--- config.mk ---
export PLATFORM = ihp-sg13g2
export DESIGN_NAME = tx_eight_ten_arb
export DESIGN_NICKNAME = d
export VERILOG_FILES = /design/src/rtl/tx_eight_ten_arb_pkg.sv /design/src/rtl/tx_eight_ten_arb_rr_pick.sv /design/src/rtl/tx_eight_ten_arb.sv
export SDC_FILE = /design/constraint.sdc
export NUM_CORES = 1
export LEC_CHECK = 0
export BUFFER_PORTS_ARGS = -buffer_cell sg13g2_buf_2
export CAP_MARGIN = 15
export CORE_MARGIN = 18
export CORE_UTILIZATION = 42
export DETAILED_ROUTE_END_ITERATION = 10
export PLACE_DENSITY = 0.72
export SKIP_LAST_GASP = 1
export SLEW_MARGIN = 20
export SYNTH_ARGS = -nofsm -noshare
export SYNTH_HDL_FRONTEND = slang
export SYNTH_SLANG_ARGS = --single-unit
--- constraint.sdc ---
create_clock -name clk -period 1.32 [get_ports clk]
set_clock_uncertainty 0.1 [all_clocks]
set_input_delay 0.132 -clock clk [delete_from_list [all_inputs] [get_ports clk]]
set_output_delay 0.132 -clock clk [all_outputs]
set_load 0.005 [all_outputs]
--- src/rtl/tx_eight_ten_arb_pkg.sv ---
// Shared definitions for the 8b/10b transmitter arbiter: FSM encoding,
// default parameter values and the shared-counter sizing helper.
package tx_eight_ten_arb_pkg;

  typedef enum logic [2:0] {
    S_IDLE    = 3'd0,
    S_LOAD    = 3'd1,
    S_START   = 3'd2,
    S_WAIT_HI = 3'd3,
    S_WAIT_LO = 3'd4,
    S_GAP     = 3'd5
  } arb_state_e;

  localparam int DEF_N_REQ    = 4;
  localparam int DEF_GAP_CYC  = 16;
  localparam int DEF_START_TO = 255;
  localparam int BYTE_W       = 8;
  localparam int BAUD_W       = 20;

  // One counter serves both the launch timeout and the inter-frame gap.
  function automatic int cnt_width(input int start_to, input int gap_cyc);
    int m;
    m = (start_to > gap_cyc) ? start_to : gap_cyc;
    return (m < 1) ? 1 : $clog2(m + 1);
  endfunction

endpackage

--- src/rtl/tx_eight_ten_arb_rr_pick.sv ---
// Round-robin requester picker: first set req bit after last_id, wrapping.
module rr_pick
  import tx_eight_ten_arb_pkg::*;
#(
  parameter int N_REQ = DEF_N_REQ,
  parameter int IW    = $clog2(N_REQ)
) (
  input  logic [N_REQ-1:0] req,
  input  logic [IW-1:0]    last_id,
  output logic [IW-1:0]    grant_id,
  output logic             any
);

  int idx;

  // Scan from farthest to nearest so the closest candidate after last_id wins.
  always_comb begin
    grant_id = '0;
    any      = |req;
    idx      = 0;
    for (int k = N_REQ; k >= 1; k--) begin
      idx = int'(last_id) + k;
      if (idx >= N_REQ) idx = idx - N_REQ;
      if (req[idx[IW-1:0]]) grant_id = idx[IW-1:0];
    end
  end

endmodule

--- src/rtl/tx_eight_ten_arb.sv ---
// Arbitrates N_REQ byte requesters onto one 8b/10b transmitter, with launch
// handshake on tx_en, a sticky launch-timeout flag and an enforced idle gap.
module tx_eight_ten_arb
  import tx_eight_ten_arb_pkg::*;
#(
  parameter int N_REQ    = DEF_N_REQ,
  parameter int GAP_CYC  = DEF_GAP_CYC,
  parameter int START_TO = DEF_START_TO
) (
  input  logic                       clk,
  input  logic                       rst,
  input  logic [N_REQ-1:0]           req,
  input  logic [BYTE_W*N_REQ-1:0]    din_flat,
  input  logic [BAUD_W-1:0]          baud_in,
  input  logic                       err_clr,
  input  logic                       tx_en,
  output logic [N_REQ-1:0]           ack,
  output logic                       busy,
  output logic [$clog2(N_REQ)-1:0]   cur_id,
  output logic [BYTE_W-1:0]          tx_din,
  output logic                       tx_sel,
  output logic                       tx_set,
  output logic [BAUD_W-1:0]          tx_baud,
  output logic                       err
);

  localparam int IW = $clog2(N_REQ);
  localparam int CW = cnt_width(START_TO, GAP_CYC);
  localparam logic [CW-1:0] TO_LAST  = CW'((START_TO > 0) ? START_TO - 1 : 0);
  localparam logic [CW-1:0] GAP_LAST = CW'((GAP_CYC > 0) ? GAP_CYC - 1 : 0);

  arb_state_e          state_q, state_d;
  logic [IW-1:0]       last_id_q, last_id_d;
  logic [IW-1:0]       cur_id_q, cur_id_d;
  logic [BYTE_W-1:0]   tx_din_q, tx_din_d;
  logic [BAUD_W-1:0]   tx_baud_q, tx_baud_d;
  logic [CW-1:0]       cnt_q, cnt_d;
  logic [N_REQ-1:0]    ack_q, ack_d;
  logic                err_q, err_d;

  logic [IW-1:0]       grant_id;
  logic                any;
  logic [BYTE_W-1:0]   grant_byte;

  rr_pick #(.N_REQ(N_REQ), .IW(IW)) u_rr_pick (
    .req      (req),
    .last_id  (last_id_q),
    .grant_id (grant_id),
    .any      (any)
  );

  always_comb begin
    grant_byte = '0;
    for (int i = 0; i < N_REQ; i++) begin
      if (grant_id == IW'(i)) grant_byte = din_flat[BYTE_W*i +: BYTE_W];
    end
  end

  always_comb begin
    state_d   = state_q;
    last_id_d = last_id_q;
    cur_id_d  = cur_id_q;
    tx_din_d  = tx_din_q;
    tx_baud_d = tx_baud_q;
    cnt_d     = '0;
    ack_d     = '0;
    err_d     = err_clr ? 1'b0 : err_q;
    case (state_q)
      S_IDLE: begin
        if (any) begin
          cur_id_d  = grant_id;
          tx_din_d  = grant_byte;
          tx_baud_d = baud_in;
          state_d   = S_LOAD;
        end
      end
      S_LOAD:  state_d = S_START;
      S_START: state_d = S_WAIT_HI;
      S_WAIT_HI: begin
        if (tx_en) begin
          state_d = S_WAIT_LO;
        end else if (cnt_q == TO_LAST) begin
          // Timeout still advances last_id so a dead requester cannot starve others.
          err_d     = 1'b1;
          last_id_d = cur_id_q;
          state_d   = S_GAP;
        end else begin
          cnt_d = cnt_q + 1'b1;
        end
      end
      S_WAIT_LO: begin
        if (!tx_en) begin
          ack_d[cur_id_q] = 1'b1;
          last_id_d       = cur_id_q;
          state_d         = S_GAP;
        end
      end
      S_GAP: begin
        if (cnt_q == GAP_LAST) state_d = S_IDLE;
        else                   cnt_d   = cnt_q + 1'b1;
      end
      default: state_d = S_IDLE;
    endcase
  end

  always_ff @(posedge clk or posedge rst) begin
    if (rst) begin
      state_q   <= S_IDLE;
      last_id_q <= IW'(N_REQ - 1);
      cur_id_q  <= '0;
      tx_din_q  <= '0;
      tx_baud_q <= '0;
      cnt_q     <= '0;
      ack_q     <= '0;
      err_q     <= 1'b0;
    end else begin
      state_q   <= state_d;
      last_id_q <= last_id_d;
      cur_id_q  <= cur_id_d;
      tx_din_q  <= tx_din_d;
      tx_baud_q <= tx_baud_d;
      cnt_q     <= cnt_d;
      ack_q     <= ack_d;
      err_q     <= err_d;
    end
  end

  // Strobes decode straight from state so an async reset drops them at once.
  assign busy    = (state_q != S_IDLE);
  assign tx_set  = (state_q == S_START);
  assign tx_sel  = (state_q == S_START) || (state_q == S_WAIT_HI) || (state_q == S_WAIT_LO);
  assign ack     = ack_q;
  assign cur_id  = cur_id_q;
  assign tx_din  = tx_din_q;
  assign tx_baud = tx_baud_q;
  assign err     = err_q;

endmodule
==> impl_metrics.yaml, run 1 <==
status:
  status: "completed"
clocking:
  clock_path_buffers: 2
  cts-root-buf: "buf_4"
  htree_levels: 3
  cts_tree: "built"
  clk_pin_slew_worst_paths_ns: 0.05
  clock-sinks: 48
  numCtsBuffers: 9
  clk-insertion-delay-late_ns: 0.23
route:
  remaining_drc_errors: 0
  wl_per_cell_um: 25.9
  first_pass_iters: 4
  wl_um: 10000
  drt_iter0_drc: 121
  vias: 2214
  ant_nets: 0
  viasPerCell: 5.74
placed_design:
  dp_slack_ns: 0.00381
  dp_hpwl_um: 7480
  placed_area_um2: 5450
  io_buffers: 97
  place.gp.congestion: 0.543
sta:
  fin_crit_sh_pct: 97.9
  hold_viol_final: 0
  max_clock_freq_mhz: 773
  rsz0062_at_grt: "true"
  final-setup-viol-count: 0
  setup_ws_ns: 0.0271
  timing.final.max_slew_violations: 0
  drv_fanout: 0
  fin_crit_ns: 1.29
  worstMarginPinSlew_ns: 0.308
  max_slew_margin_pct: 87.7
synthesis:
  synthCells: 238
  syn-num-nets: 298
  yosys_warnings: 1
  synth-seq-area-share_pct: 51.5
  avgSynthCellArea_um2: 19.2
  synth_area_um2: 4560
  ys_types: 31
  synth_seq_cells: 48
floorplanning:
  tap_cells: 0
  die_h_um: 140
  start_util_pct: 43.1
  core_um2: 10600
  dieArea_um2: 19700
  die_w_um: 140
  ios: 98
  rows: 27
setup_path:
  r2r-end: "tx_din[7]"
  r2r_slack_ns: 0.03
  endpoint_kind: "flop"
  start_kind: "flop"
  reg2reg_depth: 7
  crit_fanout: 5
  worstPathRequired_ns: 1.32
  path_class: "flop to flop"
  cp.arrival_ns: 1.30
  r2r-start: "last_id_q[1]"
hold_path:
  holdPathStages: 3
  hp-start: "din_flat[3]"
  hold_path_end: "tx_din[3]"
  min_path_type: "input pin to flop"
layout:
  area_growth_pct: 32.3
  final_area_um2: 6040
  antennaDiodeCount: 0
  postLayoutCoreUtil_pct: 57.1
  layout-drive-gt1-share_pct: 35.2
  nNetsFinal: 448
  n_fill_cell: 591
grt:
  grt_pass1_vias: 2290
  grt_max_degree: 9
  antenna_found_initial: 0
  grt_first_pass_wirelength_um: 14900
  grt.total_usage_pct: 6.81
  grt_remaining_overflow: 0
power:
  p_comb_share_pct: 36.5
  sw_frac_of_total_pct: 24.8
  p_int_w: 0.00414
  p_total_w: 0.00551
  p_switching_w: 0.00137
  vdd_drop_max_mv: 20.8
  seq_power_share_pct: 53.4
  p_leak_nw: 321
  clkPwrFrac_pct: 10.0
  power.density_nw_per_um2: 913
job:
  cap_violations: 0
## cells in the mapped netlist (all sizes together)
cell | count | share of area, %
dfrbpq | 48 | 52
mux2 | 30 | 12
nor2 | 23 | 3.7
buf | 16 | 5.7
inv | 15 | 1.8
nand4 | 11 | 2.6
o21ai | 11 | 2.2
a22oi | 10 | 2.4
a221oi | 9 | 2.9
and2 | 8 | 1.6
nand2 | 8 | 1.3
nand2b | 8 | 1.7
and3 | 6 | 1.7
xor2 | 6 | 1.9
a21o | 5 | 1.4
a21oi | 5 | 0.99
nand3 | 4 | 0.80
nor2b | 4 | 0.80
nand3b | 3 | 0.84
nor3 | 2 | 0.40
nor4 | 2 | 0.48
or2 | 2 | 0.44
and4 | 1 | 0.32
xnor2 | 1 | 0.32
## worst max-delay path: stages, from the launching register on
cell	delay, ns
dfrbpq_2	0.20
nand2b_2	0.12
a21o_1	0.12
a221oi_1	0.15
buf_4	0.16
buf_8	0.08
mux2_2	0.17
a22oi_1	0.07
## state kept, by name (all words and copies together) (netlist names)
signal,count
cur_id,2
ack,4
state_q,3
tx_baud,20
cnt_q,8
tx_din,8
last_id_q,2
err,1
## cells by family after synthesis
kind of cell    after synthesis  share of synthesized area, %
compound gates               40                          9.81
buf+inv                      31                          7.52
mux                          30                          12.2
flops                        48                          51.5
xor+xnor                      7                          2.23
simple gates                 82                          16.7
## per-layer routing
metal | vias to the layer above | part of all wire (%) | track usage [%] | wire length (um)
Metal1 | 1178 | - | - | -
Metal2 | 1010 | 54 | 17.7 | 5440
Metal3 | 24 | 44 | 10.5 | 4420
Metal4 | 2 | 1.4 | 0 | 141
Metal5 | - | 0.010 | 0 | 1
## layout by cell type (no fill, tap or decap), types with 9 or more instances in the layout
| cell type | count |
|---|---|
| nor2_1 | 22 |
| o21ai_1 | 11 |
| buf_1 | 21 |
| dlygate4sd3_1 | 21 |
| nand4_1 | 11 |
| buf_2 | 107 |
| a221oi_1 | 9 |
| mux2_1 | 22 |
| inv_1 | 15 |
| a22oi_1 | 10 |
| dfrbpq_1 | 47 |
| buf_4 | 10 |
## worst max path at each step
stage / slack [ns] / start / cells past startpoint / to
2_1_floorplan: 0.03 / last_id_q[1] / 7 / tx_din[1]
3_3_place_gp: 0.02 / req[1] / 7 / tx_din[1]
3_5_place_dp: 0.004 / req[1] / 7 / tx_din[1]
4_1_cts: 0.005 / last_id_q[1] / 6 / tx_din[1]
5_1_grt: -0.02 / last_id_q[1] / 6 / tx_din[1]
6_report: 0.03 / last_id_q[1] / 7 / tx_din[7]
## cell type report
cell class / instances / area, um2 / share of cell area, %
flip-flops and latches: 48 / 2350 / 39.0
multi-input cells: 159 / 1870 / 31.0
repair buffers: 155 / 1600 / 26.5
clock buffers: 9 / 131 / 2.16
inverters: 15 / 81.6 / 1.35
## power groups by stage
stage	combinational, W	sequential (W)	clock (W)
6_report	0.00201	0.00295	0.000554
5_1_grt	0.00222	0.00300	0.000619
4_1_cts	0.00189	0.00294	0.000567
3_5_place_dp	0.00184	0.00297	0
3_3_place_gp	0.00182	0.00295	0
2_1_floorplan	0.00128	0.00293	0
## stage by stage
step	std cells	setup TNS [ns]	hold WS (ns)
6_report	386	0	0.0261
5_1_grt	386	-0.113	0.0180
4_1_cts	376	0	0.00103
3_5_place_dp	350	0	0.181
3_3_place_gp	350	0	0.168
2_1_floorplan	238	0	0.157
## what timing repair did
| action | 4_1_cts | 5_1_grt |
|---|---|---|
| resized for setup | 1 | 7 |
| hold endpoints to repair | 17 | 4 |
| pin swaps | 0 | 9 |
| hold buffers | 17 | 4 |
| endpoints found under the setup margin | 1 | 34 |
| gates cloned | 0 | 0 |
| setup buffers | 0 | 6 |
Note: power is estimated with default switching activity, not from simulation.
==> inputs of run 2 (changes only) <==
--- a/config.mk
+++ b/config.mk
@@ -5,6 +5,7 @@
 export SDC_FILE = /design/constraint.sdc
 export NUM_CORES = 1
 export LEC_CHECK = 0
+export ABC_AREA = 1
 export BUFFER_PORTS_ARGS = -buffer_cell sg13g2_buf_2
 export CAP_MARGIN = 15
 export CORE_MARGIN = 18
@@ -12,7 +13,6 @@
 export DETAILED_ROUTE_END_ITERATION = 10
 export PLACE_DENSITY = 0.72
 export SKIP_LAST_GASP = 1
-export SLEW_MARGIN = 20
 export SYNTH_ARGS = -nofsm -noshare
 export SYNTH_HDL_FRONTEND = slang
 export SYNTH_SLANG_ARGS = --single-unit
==> run 2 against run 1 <==
The flow now finishes with violations (setup timing). Sequential share of layout area down 1.3 points. Combinational power up 33%. Highest routed layer is now Metal4. Synthesized cell count grew 19%. Design area is 3.5% higher.
==> impl_metrics.yaml, run 2 <==
layout:
  antennaDiodeCount: 0
  layout-drive-gt1-share_pct: 32.1
  final_cell_count_no_fill: 446
  final_cell_mix: "104 x buf_2, 49 x nand2_1, 47 x dfrbpq_1, 33 x nand3_1, 31 x buf_1"
  nNetsFinal: 508
  final_area_um2: 6250
  largest_reg_flops: 20
  final_common_cell: "buf_2"
  area_growth_pct: 37.6
sta:
  final-setup-viol-count: 8
  max_clock_freq_mhz: 704
  max_slew_margin_pct: 91.4
  fin_crit_ns: 1.42
  hold_viol_final: 0
  setup_ws_ns: -0.101
  timing.final.max_slew_violations: 0
  rsz0062_at_grt: "true"
  drv_fanout: 0
  worstMarginPinSlew_ns: 0.214
  fin_crit_sh_pct: 108
floorplanning:
  die_h_um: 140
  start_util_pct: 42.9
  tap_cells: 0
  ios: 98
  die_w_um: 140
  rows: 27
  dieArea_um2: 19600
  core_um2: 10600
power:
  vdd_drop_max_mv: 11.6
  p_total_w: 0.00618
  power.density_nw_per_um2: 988
  p_leak_nw: 311
synthesis:
  synth_area_um2: 4540
  synth.largest_area_cell: "dfrbpq_1"
  synth-seq-area-share_pct: 51.8
  synth_seq_cells: 48
  synth_commonest_cells: "53 x nand2_1, 48 x dfrbpq_1, 33 x nand3_1"
  ys_types: 24
  yosysMostFrequentCell: "nand2_1"
  synth_top_area_share_pct: 51.8
  syn-num-nets: 343
  synth_top_flop_cell: "dfrbpq_1"
  synthTopCellsByArea: "dfrbpq_1 52%, nand2_1 8.5%, mux2_1 8.0%, nand3_1 6.6%, nor2_1 3.0%"
  yosys_warnings: 1
  avgSynthCellArea_um2: 16.1
  synthCells: 283
status:
  violations: "setup timing"
  status: "finished, violations left"
setup_path:
  worstPathRequired_ns: 1.33
  cpPeakStageDelay_ns: 0.23
  start_kind: "flop"
  endpoint_kind: "flop"
  critical_path.most_common_cell: "nand2_2"
  path_class: "flop to flop"
  cp.arrival_ns: 1.43
  crit_slowest_cell: "dfrbpq_2"
  path_cells: "buf_2 -> xor2_1 -> nand2_2 -> nand2_2 -> nand2_2 -> nand3_1 -> nand2_2 -> nor2_2 -> a21oi_1 -> nor2b_1 -> nor2b_1"
  crit_fanout: 6
  reg2reg_depth: 11
grt:
  grt.total_usage_pct: 7.09
  grt_first_pass_wirelength_um: 15600
  antenna_found_initial: 0
  grt_max_degree: 9
  grt_pass1_vias: 2499
  grt_remaining_overflow: 0
clocking:
  htree_levels: 3
  clock_path_buffers: 2
  cts-root-buf: "buf_4"
  clk-insertion-delay-late_ns: 0.23
  numCtsBuffers: 9
  clock-sinks: 48
  clk_pin_slew_worst_paths_ns: 0.05
  cts_tree: "built"
route:
  viasPerCell: 5.38
  ant_nets: 0
  vias: 2399
  remaining_drc_errors: 0
  first_pass_iters: 4
  drt_iter0_drc: 157
  wl_um: 10200
  wl_per_cell_um: 22.8
placed_design:
  io_buffers: 97
  dp_slack_ns: -0.117
  dp_hpwl_um: 8170
  place.gp.congestion: 0.542
  placed_cells: 413
  placed_area_um2: 5680
job:
  cap_violations: 0
hold_path:
  min_path_type: "input pin to flop"
  holdPathStages: 4
run 2: path summary, 6_finish.rpt:
| path | start | end | slack, ns |
|---|---|---|---|
| worst max register to register | last_id_q[0] | tx_din[0] | -0.10 |
| worst min-delay path | din_flat[28] | tx_din[4] | 0.08 |
| worst max-delay path | last_id_q[0] | tx_din[0] | -0.10 |
| worst min register to register | cnt_q[0] | cnt_q[0] | 0.19 |
| max in group asynchronous | rst | tx_baud[4] | 0.59 |
| min in group asynchronous | rst | ack[2] | 0.12 |
run 2: area by class of cell:
class	count	area [um2]
inverter	25	147
clock buffer	9	131
timing repair buffer	162	1630
multi-input combinational	202	1990
sequential	48	2350
fill	588	4330
run 2: stage by stage:
step                utilization, %  TNS, ns  hold slack (ns)
floorplan                        -        0           0.0934
global placement              53.7   -0.409            0.176
detailed placement            53.7   -0.854            0.176
CTS                           58.5   -0.273           0.0691
global route                  59.1    -1.50           0.0695
finish                        59.1   -0.615           0.0778
run 2: layer usage:
layer	vias up	wire [um]	GRT usage (%)
Metal1	1309	-	-
Metal2	1024	6130	20.0
Metal3	66	3740	9.66
Metal4	0	314	0
Metal5	-	0	0
run 2: cell families (layout without fill, tap and decap cells):
family | count (synthesis) | after routing | share of synthesized area [%]
AO/OA/AOI/OAI | 23 | 23 | 4.95
multiplexers | 20 | 20 | 7.99
flip-flops | 48 | 48 | 51.8
buffers and inverters | 33 | 196 | 5.19
XOR/XNOR | 2 | 2 | 0.639
AND/OR/NAND/NOR | 157 | 157 | 29.5
run 2: what timing repair did:
action	in CTS	in global routing
setup buffers	1	1
hold buffers	22	0
pin swaps	1	3
setup endpoints to repair	8	18
endpoints found under the hold margin	25	0
cloned	0	0
resized for setup	5	12
run 2: power by group:
group	switching [W]	total [W]	internal, W
Clock	0.000289	0.000539	0.000250
Sequential	0.000219	0.00296	0.00274
Combinational	0.00126	0.00267	0.00141
Total	0.00177	0.00618	0.00441
run 2: critical path: cells and delay by family, from the launching register on:
family / cells / cell delay (ns)
buffers and inverters: 1 / 0.10
AND/OR/NAND/NOR: 8 / 0.62
flip-flops: 1 / 0.23
XOR/XNOR: 1 / 0.14
AO/OA/AOI/OAI: 1 / 0.10
==> inputs of run 3 (changes only) <==
--- a/config.mk
+++ b/config.mk
@@ -8,10 +8,12 @@
 export ABC_AREA = 1
 export BUFFER_PORTS_ARGS = -buffer_cell sg13g2_buf_2
 export CAP_MARGIN = 15
+export CELL_PAD_IN_SITES_DETAIL_PLACEMENT = 0
+export CELL_PAD_IN_SITES_GLOBAL_PLACEMENT = 1
 export CORE_MARGIN = 18
-export CORE_UTILIZATION = 42
+export CORE_UTILIZATION = 35
 export DETAILED_ROUTE_END_ITERATION = 10
-export PLACE_DENSITY = 0.72
+export PLACE_DENSITY_LB_ADDON = 0.1
 export SKIP_LAST_GASP = 1
 export SYNTH_ARGS = -nofsm -noshare
 export SYNTH_HDL_FRONTEND = slang
==> run 3 against run 2 <==
The run still ends with setup timing unresolved. Sequential share of layout area shrank 0.61 points. Sequential power is essentially flat. Die area grew 15%. Global-route usage shrank 0.24 points. Total power grew 3.5%. Sequential cell count is the same. Register-to-register slack is essentially flat. Clock power grew 7.1%. Clock-buffer cell count is the same. Hold slack lost 0.012 ns. Core utilization shrank 7.8 points. Fmax grew 1.1%. Critical path type unchanged. Largest cell class unchanged. Largest power group unchanged. Highest routed layer unchanged.
==> impl_metrics.yaml, run 3 (synthesis gave the netlist of run 2 again) <==
floorplanning:
  core_um2: 12400
  dieArea_um2: 22500
  die_w_um: 150
  die_h_um: 150
  tap_cells: 0
  start_util_pct: 36.6
  rows: 29
  ios: 98
route:
  drt_iter0_drc: 82
  wl_um: 11100
  ant_nets: 0
  viasPerCell: 5.25
  wl_per_cell_um: 24.4
  remaining_drc_errors: 0
  dr_wl_metal4_um: 28
  metal2Wirelength_um: 5880
  vias: 2388
  routed-wl-metal3_um: 5210
  first_pass_iters: 4
layout:
  nNetsFinal: 517
  final_cell_mix: "105 x buf_2, 50 x nand2_1, 45 x dfrbpq_1, 35 x buf_1, 33 x nand3_1"
  layout-drive-gt1-share_pct: 33.0
  area_growth_pct: 40.1
  final_common_cell: "buf_2"
  largest_reg_flops: 20
  antennaDiodeCount: 0
  final_cell_count_no_fill: 455
setup_path:
  critical_path.most_common_cell: "nand2_2"
  r2r_slack_ns: -0.09
  path_class: "flop to flop"
  path_cells: "buf_8 -> xor2_1 -> nand2_1 -> nand2_2 -> nand2_2 -> nand3_1 -> nand2_2 -> nor2_2 -> a21oi_1 -> nor2b_1 -> nor2b_2"
  cpPeakStageDelay_ns: 0.23
  reg2reg_depth: 11
  crit_slowest_cell: "dfrbpq_2"
  worstPathRequired_ns: 1.34
  endpoint_kind: "flop"
  start_kind: "flop"
  crit_fanout: 6
  cp.arrival_ns: 1.43
sta:
  final-setup-viol-count: 8
  hold_ws_ns: 0.0656
  fin_crit_sh_pct: 107
  drv_fanout: 0
  rsz0062_at_grt: "true"
  max_slew_margin_pct: 90.3
  timing.final.max_slew_violations: 0
  worstMarginPinSlew_ns: 0.242
  fin_crit_ns: 1.41
  setup_ws_ns: -0.0866
  max_clock_freq_mhz: 711
  hold_viol_final: 0
placed_design:
  dp_hpwl_um: 8750
  io_buffers: 97
  place.gp.congestion: 0.554
  placed_cells: 420
power:
  sw_frac_of_total_pct: 29.4
  p_int_w: 0.00451
  p_leak_nw: 419
  clkPwrFrac_pct: 9.0
  seq_power_share_pct: 46.5
  p_switching_w: 0.00188
  power.density_nw_per_um2: 1000
  p_comb_share_pct: 44.4
  vdd_drop_max_mv: 11.2
grt:
  grt_remaining_overflow: 0
  grt_first_pass_wirelength_um: 17200
  grt_pass1_vias: 2711
  antenna_found_initial: 0
  grt.total_usage_pct: 6.85
  grt_max_degree: 9
hold_path:
  holdPathStages: 5
  min_path_type: "input pin to flop"
clocking:
  cts-root-buf: "buf_4"
  clock_path_buffers: 2
  cts_tree: "built"
  htree_levels: 3
  clock-sinks: 48
  clk-insertion-delay-late_ns: 0.24
  numCtsBuffers: 9
  clk_pin_slew_worst_paths_ns: 0.05
status:
  violations: "setup timing"
  status: "finished, violations left"
job:
  cap_violations: 0
[run 3: cell types whose count changed in the layout (fill, tap and decap cells not counted), moves of 2 or more]
cell      delta
a21oi_1      -3
a21oi_2      +3
buf_1        +4
buf_4        +3
dfrbpq_1     -2
dfrbpq_2     +2
[run 3: repair_timing]
action	4_1_cts	5_1_grt
hold endpoints to repair	25	0
resized for setup	4	15
pin swaps	4	5
setup endpoints to repair	8	15
setup buffers	3	2
hold buffers	22	0
[run 3: worst paths after layout]
| path | startpoint | to |
|---|---|---|
| worst max register to register | last_id_q[0] | tx_din[1] |
| worst max-delay path | last_id_q[0] | tx_din[1] |
| max in group asynchronous | rst | tx_din[6] |
| worst min register to register | cnt_q[0] | cnt_q[0] |
| min in group asynchronous | rst | cur_id[1] |
| worst min-delay path | din_flat[29] | tx_din[5] |
[run 3: per-layer routing]
metal | GRT usage, % | share of wire (%) | vias up
Metal1 | - | - | 1322
Metal2 | 16.0 | 53 | 1057
Metal5 | 0 | 0 | -
Metal3 | 11.8 | 47 | 9
Metal4 | 0 | 0.25 | 0
[run 3: power groups by stage]
stage / sequential (W) / combinational, W / clock (W)
floorplan: 0.00295 / 0.00157 / 0
global placement: 0.00298 / 0.00268 / 0
detailed placement: 0.00299 / 0.00266 / 0
CTS: 0.00297 / 0.00279 / 0.000598
global route: 0.00303 / 0.00316 / 0.000659
finish: 0.00297 / 0.00284 / 0.000577
[run 3: worst max-delay path, delay by kind of cell, from the launching register on]
family,cells,cell delay (ns)
simple gates,8,0.65
flops,1,0.23
xor+xnor,1,0.13
buf+inv,1,0.09
compound gates,1,0.09
[run 3: cell type report]
type,instances,area [um2]
Clock buffer,9,131
Multi-Input combinational cell,202,2000
Sequential cell,48,2360
Inverter,25,145
Fill cell,732,6050
Timing Repair Buffer,171,1730
[run 3: through the flow]
| step | util, % | power (W) | cell area [um2] | setup TNS [ns] | setup slack (ns) |
|---|---|---|---|---|---|
| after global placement | 46.4 | 0.00565 | 5760 | -0.343 | -0.0685 |
| after floorplan | - | 0.00452 | 4540 | 0 | 0.0412 |
| after CTS | 50.7 | 0.00636 | 6290 | -0.431 | -0.0608 |
| after detailed placement | 46.4 | 0.00566 | 5760 | -0.495 | -0.0823 |
| final | 51.3 | 0.00639 | 6360 | -0.460 | -0.0866 |
| after global routing | 51.3 | 0.00685 | 6360 | -1.44 | -0.212 |
